<file path="src/rtl/serial_word_rx.sv">
// Framed serial-to-parallel receiver: start bit, WIDTH data bits LSB first, stop bit.
// Q holds the last correctly framed word; VALID/FERR are one-cycle strobes per frame.
//
// state  | meaning
// IDLE   | line idle, waiting for a low start bit
// DATA   | shifting in WIDTH data bits, LSB first
// STOP   | sampling the stop bit; high publishes the word, low flags a framing error
module serial_word_rx #(
    parameter int WIDTH = 4
) (
    input  logic             CLK,
    input  logic             RESETN,
    input  logic             SIN,
    output logic [WIDTH-1:0] Q,
    output logic             VALID,
    output logic             FERR,
    output logic             BUSY
);

    localparam int CW = $clog2(WIDTH) + 1;
    localparam logic [CW-1:0] LAST_BIT = CW'(WIDTH - 1);

    localparam logic [1:0] S_IDLE = 2'd0;
    localparam logic [1:0] S_DATA = 2'd1;
    localparam logic [1:0] S_STOP = 2'd2;

    logic [1:0]       r_state;
    logic [WIDTH-1:0] r_sr;
    logic [CW-1:0]    r_cnt;
    logic [WIDTH-1:0] r_q;
    logic             r_valid;
    logic             r_ferr;

    always_ff @(posedge CLK or negedge RESETN) begin
        if (!RESETN) begin
            r_state <= S_IDLE;
            r_sr    <= '0;
            r_cnt   <= '0;
            r_q     <= '0;
            r_valid <= 1'b0;
            r_ferr  <= 1'b0;
        end else begin
            r_valid <= 1'b0;
            r_ferr  <= 1'b0;
            case (r_state)
                S_IDLE: begin
                    if (!SIN) begin
                        r_state <= S_DATA;
                        r_cnt   <= '0;
                    end
                end
                S_DATA: begin
                    // Zeros here are data; no start-bit hunting mid-frame.
                    r_sr  <= {SIN, r_sr[WIDTH-1:1]};
                    r_cnt <= r_cnt + CW'(1);
                    if (r_cnt == LAST_BIT) begin
                        r_state <= S_STOP;
                    end
                end
                S_STOP: begin
                    // Always back to IDLE: a low stop bit is never taken as a new start.
                    r_state <= S_IDLE;
                    if (SIN) begin
                        r_q     <= r_sr;
                        r_valid <= 1'b1;
                    end else begin
                        r_ferr  <= 1'b1;
                    end
                end
                default: begin
                    r_state <= S_IDLE;
                end
            endcase
        end
    end

    assign Q     = r_q;
    assign VALID = r_valid;
    assign FERR  = r_ferr;
    assign BUSY  = (r_state == S_DATA) || (r_state == S_STOP);

endmodule

</file>
<file path="config.mk">
export PLATFORM = asap7
export DESIGN_NAME = serial_word_rx
export DESIGN_NICKNAME = d
export VERILOG_FILES = /design/src/rtl/serial_word_rx.sv
export SDC_FILE = /design/constraint.sdc
export NUM_CORES = 1
export LEC_CHECK = 0
export BUFFER_PORTS_ARGS = -buffer_cell BUFx2_ASAP7_75t_R
export CAP_MARGIN = 10
export CORE_UTILIZATION = 45
export CORNER = TC
export CTS_CLUSTER_DIAMETER = 15
export DETAILED_ROUTE_END_ITERATION = 6
export PLACE_DENSITY = 0.66
export SETUP_SLACK_MARGIN = 20.0
export SLEW_MARGIN = 20
export SYNTH_ARGS = -nofsm -noshare
export SYNTH_HDL_FRONTEND = slang
export SYNTH_SLANG_ARGS = --single-unit
</file>
<file path="constraint.sdc">
# times in ps, capacitances in fF
create_clock -name CLK -period 230 [get_ports CLK]
set_input_delay 23 -clock CLK [delete_from_list [all_inputs] [get_ports CLK]]
set_output_delay 23 -clock CLK [all_outputs]
set_load 2 [all_outputs]
</file>
==> summary.md, run 1 <==
| Metric | Value |
|---|---|
| Outcome | finished, final reports clean |
| Startpoint Class | register |
| Drt drc | 0 |
| Critical Path Fanout Max | 2 |
| YS warnings | 1 |
| Die Wd | 6.72 um |
| Reg clk slew, reported paths | 27 ps |
| Top post-synthesis cells by area | DFFASRHQNx1, OA21x2, NAND2x1 |
| Via density | 4.89 |
| R2R setup slack | 27 ps |
| Min-Delay Path Class | in2async |
| Synth cell count leaders | DFFASRHQNx1, OA21x2, INVx1 |
| Most common cell in the netlist | DFFASRHQNx1 |
| Slew headroom | 0.792 |
| Total power | 0.367 mW |
| First-pass GRT wire length | 247 um |
| DR iter-0 viols | 2 |
| Clk buf depth | 2 |
| Post-synthesis cell type count | 16 |
| Maximum VDD drop | 8.61 mV |
| Largest family of logic cells by synthesized area | compound AO/OA/AOI/OAI gates |
| Routed Antenna Nets | 0 |
| Proportion of layout cells with a drive suffix above 1 | 0.378 |
| # setup viols final | 0 |
| Largest net degree at the start of global routing | 16 |
| Starting Density | 0.471 |
| Setup TNS | 0 ps |
| Routed wire per std cell | 1.11 um |
| Cells after synthesis | 63 |
| TritonCTS Buffers | 3 |
| Row count | 17 |
| Total GRT Usage | 0.0470 |
| CTS tree | done |
| Worst Max-Slew Pin Slew | 66.7 ps |
| Max-cap violation count | 0 |
| Post-Route WL | 146 um |
| Total number of vias | 646 |
| Cell type with the highest aggregate area in the netlist | DFFASRHQNx1 |
| Hold Vio Cnt, Final | 0 |
| Finished Layout Cells | 132 |
| Clock Sinks | 15 |
| Number of port buffers | 9 |
| Chip height | 6.72 um |
| Final Cycle Share | 0.896 |
| Simple-gate area share of the yosys netlist | 0.145 |
| Mapped Area | 10.0 um^2 |
| Reg2Reg Capture Point | r_state[0] |
| WP data required | 207 ps |
| Footprint of the multi-input gates | 3.51 um^2 |
| Hold Slack | 9.28 ps |
| Compound-cell area share of the yosys netlist | 0.188 |
| Crit. End Element | primary output |
| Nets | 102 |
| Lkg Pwr | 8.77 nW |
| Synth Flop Type | DFFASRHQNx1 |
| Tmin final | 206 ps |
| Placed Cells | 120 |
| Final core utilization | 0.620 |
| Vias in the first global route | 588 |
| Synthesis-to-finish area growth | 31.7% |
| Dpl hpwl | 102 um |
| Synth Register Bits | 15 |
| Diodes inserted | 0 |
| H-tree depth | 1 |
| PD cells | 27700 nW/um^2 |
| Clock skew | 3.23 ps |
| Fmax | 4850 MHz |
| Grt ovf | 0 |
| FILL cells | 124 |
| Critical Path AT | 183 ps |
| Worst skew pair latency | 43 ps |
| Xor-xnor portion of the synthesized cell area | 0.0160 |
| Flip-flop and latch area | 5.69 um^2 |
| Sequential fraction of the synthesis area | 0.567 |
| Gpl congestion | 0.485 |
| Detailed Routing Iterations Pass 1 | 2 |
| Reg-to-reg startpoint | r_state[0] |
| Io pins | 10 |
| Synthesized area per cell | 0.159 um^2 |
| Clock root buffer | BUFx2 |
| Adder-cell area share of the yosys netlist | 0 |
| Post-synth ARST share | 1.00 |
| Core Region | 21.3 um^2 |
| Final slew viol count | 0 |
| WS Path Type | reg2out |
| R2R cell count | 6 |
| Top-area cell type share of the netlist area | 0.567 |
| RSZ-0062 raised after global routing | true |
| Die area | 45.2 um^2 |
-- power by group --
| group | internal, mW | switching, mW | total (mW) |
|---|---|---|---|
| clock network | 0.0177 | 0.0238 | 0.0415 |
| logic | 0.0933 | 0.0832 | 0.176 |
| registers | 0.120 | 0.0283 | 0.149 |
| total | 0.231 | 0.135 | 0.367 |
-- registers in the layout, summed over array words and instances (netlist names) --
signal and cells:
Q 4, r_sr 4, r_cnt 3, r_state 2, FERR 1, VALID 1
-- layout by cell type, fill, tap and decap left out, drive strengths merged --
master / netlist / layout
TIEHI: 1 / 15
NAND2: 6 / 6
OA21: 9 / 9
AND3: 4 / 4
NOR2: 4 / 4
OAI21: 3 / 3
INV: 10 / 10
AND2: 1 / 1
DFFASRHQN: 15 / 15
XOR2: 1 / 1
OR3: 1 / 1
AO21: 3 / 3
BUF: 2 / 23
AOI21: 3 / 3
-- what timing repair did --
item,4_1_cts,5_1_grt
endpoints found under the setup margin,1,5
endpoints found under the hold margin,16,0
hold buffers,3,0
resized for setup,0,3
pin swaps,0,1
setup buffers,4,1
-- area by class of cell --
| cell class | instances | share of cell area |
|---|---|---|
| tie | 15 | 0.0497 |
| timing repair buffer | 19 | 0.118 |
| tap | 34 | 0.0751 |
| clock buffer | 4 | 0.0221 |
| sequential | 15 | 0.430 |
| inverter | 10 | 0.0386 |
| multi-input combinational | 35 | 0.266 |
-- worst max-delay path by stage --
| stage | from | endpoint | depth (start not counted) |
|---|---|---|---|
| after detailed placement | r_state[1] | Q[2] | 3 |
| final | r_state[1] | BUSY | 3 |
| after global placement | r_state[1] | Q[2] | 3 |
| after global routing | r_state[0] | BUSY | 3 |
| after CTS | r_state[0] | BUSY | 3 |
| after floorplan | r_state[1] | Q[0] | 4 |
-- routing by layer --
layer / vias to the layer above / GRT usage / wire [um]
M2: 352 / 0.0976 / 56
M1: 253 / - / -
M7: - / 0 / 0
M6: 0 / 0 / 0
M4: 9 / 0.0272 / 14
M5: 0 / 0.0328 / 8
M3: 32 / 0.0784 / 66
-- per-stage QoR --
step	cell area [um^2]	setup slack [ps]
finish	13.2	23.9
global route	13.2	15.8
CTS	13.0	20.5
detailed placement	12.2	32.4
global placement	12.2	34.0
floorplan	10.6	44.3
-- critical path, cell delays in order, from the launching register on --
cell,delay (ps)
DFFASRHQNx1,64
BUFx3,25
XOR2x2,34
BUFx6f,17
-- kinds of logic (layout without fill, tap and decap cells) --
family,after synthesis,count (layout)
compound gates,18,18
simple gates,16,16
flops,15,15
buf+inv,12,33
other cells,1,15
xor+xnor,1,1
Power figures use the tool's default switching activity.
==> run 2, diff against run 1 <==
--- a/config.mk
+++ b/config.mk
@@ -11,7 +11,7 @@
 export CORNER = TC
 export CTS_CLUSTER_DIAMETER = 15
 export DETAILED_ROUTE_END_ITERATION = 6
-export PLACE_DENSITY = 0.66
+export PLACE_DENSITY_LB_ADDON = 0.05
 export SETUP_SLACK_MARGIN = 20.0
 export SLEW_MARGIN = 20
 export SYNTH_ARGS = -nofsm -noshare
==> summary.md, run 2 (synthesized netlist as in run 1, its figures left out) <==
| Metric | Value |
|---|---|
| Outcome | finished, final reports clean (unchanged) |
| Drt drc | 0 (unchanged) |
| Worst Max-Slew Pin Slew | 75.6 ps (was 66.7 ps) |
| GR Util M4 | 0.0194 (was 0.0272) |
| Most Used Layer, Global Route | M2 (unchanged) |
| Final slew viol count | 0 (unchanged) |
| Dpl hpwl | 108 um (was 102 um) |
| Hold Vio Cnt, Final | 0 (unchanged) |
| Total power | 0.361 mW (was 0.367 mW) |
| Critical Path AT | 185 ps (was 183 ps) |
| Routed wire per std cell | 1.11 um (about the same) |
| H-tree depth | 1 (unchanged) |
| Slew headroom | 0.764 (was 0.792) |
| Maximum VDD drop | 9.18 mV (was 8.61 mV) |
| Row count | 17 (unchanged) |
| Min-Delay Path Class | in2reg (was in2async) |
| DR iter-0 viols | 16 (was 2) |
| Tmin final | 208 ps (was 206 ps) |
| CTS tree | done (unchanged) |
| Largest net degree at the start of global routing | 16 (unchanged) |
| Clk buf depth | 2 (unchanged) |
| Lkg Pwr | 8.53 nW (was 8.77 nW) |
| WP data required | 207 ps (about the same) |
| Diodes inserted | 0 (unchanged) |
| Core Region | 21.3 um^2 (unchanged) |
| Clock skew | 2.79 ps (was 3.23 ps) |
| Starting Density | 0.471 (unchanged) |
| Total number of vias | 638 (was 646) |
| Hold Slack | 2.60 ps (was 9.28 ps) |
| # setup viols final | 0 (unchanged) |
| Routed Antenna Nets | 0 (unchanged) |
| M2 usage | 0.114 (was 0.0976) |
| Nets | 101 (was 102) |
| Final Cycle Share | 0.906 (was 0.896) |
| Max-cap violation count | 0 (unchanged) |
| PD cells | 27600 nW/um^2 (was 27700 nW/um^2) |
| Startpoint Class | register (unchanged) |
| Gpl congestion | 0.495 (was 0.485) |
| Final core utilization | 0.613 (was 0.620) |
| Routing usage on M3 | 0.0777 (was 0.0784) |
| Io pins | 10 (unchanged) |
| WS Path Type | reg2out (unchanged) |
| Die Wd | 6.72 um (unchanged) |
| Grt ovf | 0 (unchanged) |
| Reg clk slew, reported paths | 26 ps (was 27 ps) |
| Min-Delay Path Depth | 2 |
| Vias in the first global route | 590 (was 588) |
| FILL cells | 131 (was 124) |
| Die area | 45.2 um^2 (unchanged) |
| Critical Path Fanout Max | 4 (was 2) |
| Post-Route WL | 145 um (was 146 um) |
| Fmax | 4800 MHz (was 4850 MHz) |
| Clock Sinks | 15 (unchanged) |
| Proportion of layout cells with a drive suffix above 1 | 0.361 (was 0.378) |
| First-pass GRT wire length | 259 um (was 247 um) |
| Detailed Routing Iterations Pass 1 | 3 (was 2) |
| Crit. End Element | primary output (unchanged) |
| Chip height | 6.72 um (unchanged) |
| Via density | 4.87 (was 4.89) |
| Clock root buffer | BUFx2 (unchanged) |
| Total GRT Usage | 0.0458 (was 0.0470) |
| Most frequent cells in the layout | DFFASRHQNx1, TIEHIx1, BUFx2, OA21x2 (was DFFASRHQNx1, TIEHIx1, BUFx2, OA21x2, INVx1) |
| Synthesis-to-finish area growth | 30.2% (was 31.7%) |
| Number of port buffers | 9 (unchanged) |
| Worst skew pair latency | 42 ps (was 43 ps) |
| RSZ-0062 raised after global routing | true (unchanged) |
| R2R cell count | 4 (was 6) |
| TritonCTS Buffers | 3 (unchanged) |
| Setup TNS | 0 ps (unchanged) |
run 2: cell types whose count changed in the layout (fill, tap and decap cells not counted), sizes merged:
cell and delta:
BUF -1
run 2: final timing paths:
kind                       slack [ps]       end        from
min reg2reg                        58   r_sr[0]     r_sr[1]
min                                 3   r_sr[3]         SIN
max reg2reg                        24      Q[3]  r_state[1]
max                                22      BUSY  r_state[0]
min in group asynchronous          13   r_sr[3]      RESETN
max in group asynchronous         197  r_cnt[0]      RESETN
run 2: worst max-delay path, stage by stage, from the launching register on:
cell and delay (ps):
DFFASRHQNx1 65, BUFx3 27, XOR2x2 33, BUFx3 18
run 2: cell type report:
type	instances	area, um^2	share of cell area
inverters	10	0.510	0.0391
repair buffers	18	1.43	0.109
multi-input cells	35	3.50	0.268
well taps	34	0.991	0.0759
flip-flops and latches	15	5.69	0.435
clock buffers	4	0.292	0.0223
tie cells	15	0.656	0.0502
run 2: layer usage:
metal | vias up | routed length (um)
M4 | 7 | 14
M3 | 30 | 68
M1 | 251 | -
M5 | 0 | 4
M6 | 0 | 0
M7 | - | 0
M2 | 350 | 58
run 2: metrics by stage:
stage	std cells	instance area (um^2)	setup WS (ps)
2_1_floorplan	77	10.6	44.3
3_3_place_gp	120	12.2	39.0
3_5_place_dp	120	12.2	35.3
4_1_cts	128	12.8	9.83
5_1_grt	131	13.1	15.6
6_report	131	13.1	21.7
run 2: repair_timing:
item / in CTS / in global routing
pin swaps: 0 / 1
resized for setup: 1 / 0
hold buffers: 2 / 0
hold endpoints to repair: 15 / 0
setup buffers: 2 / 3
setup endpoints to repair: 1 / 1
run 2: power breakdown:
part,internal [mW],switching [mW]
registers,0.120,0.0287
logic,0.0894,0.0816
clock network,0.0177,0.0232
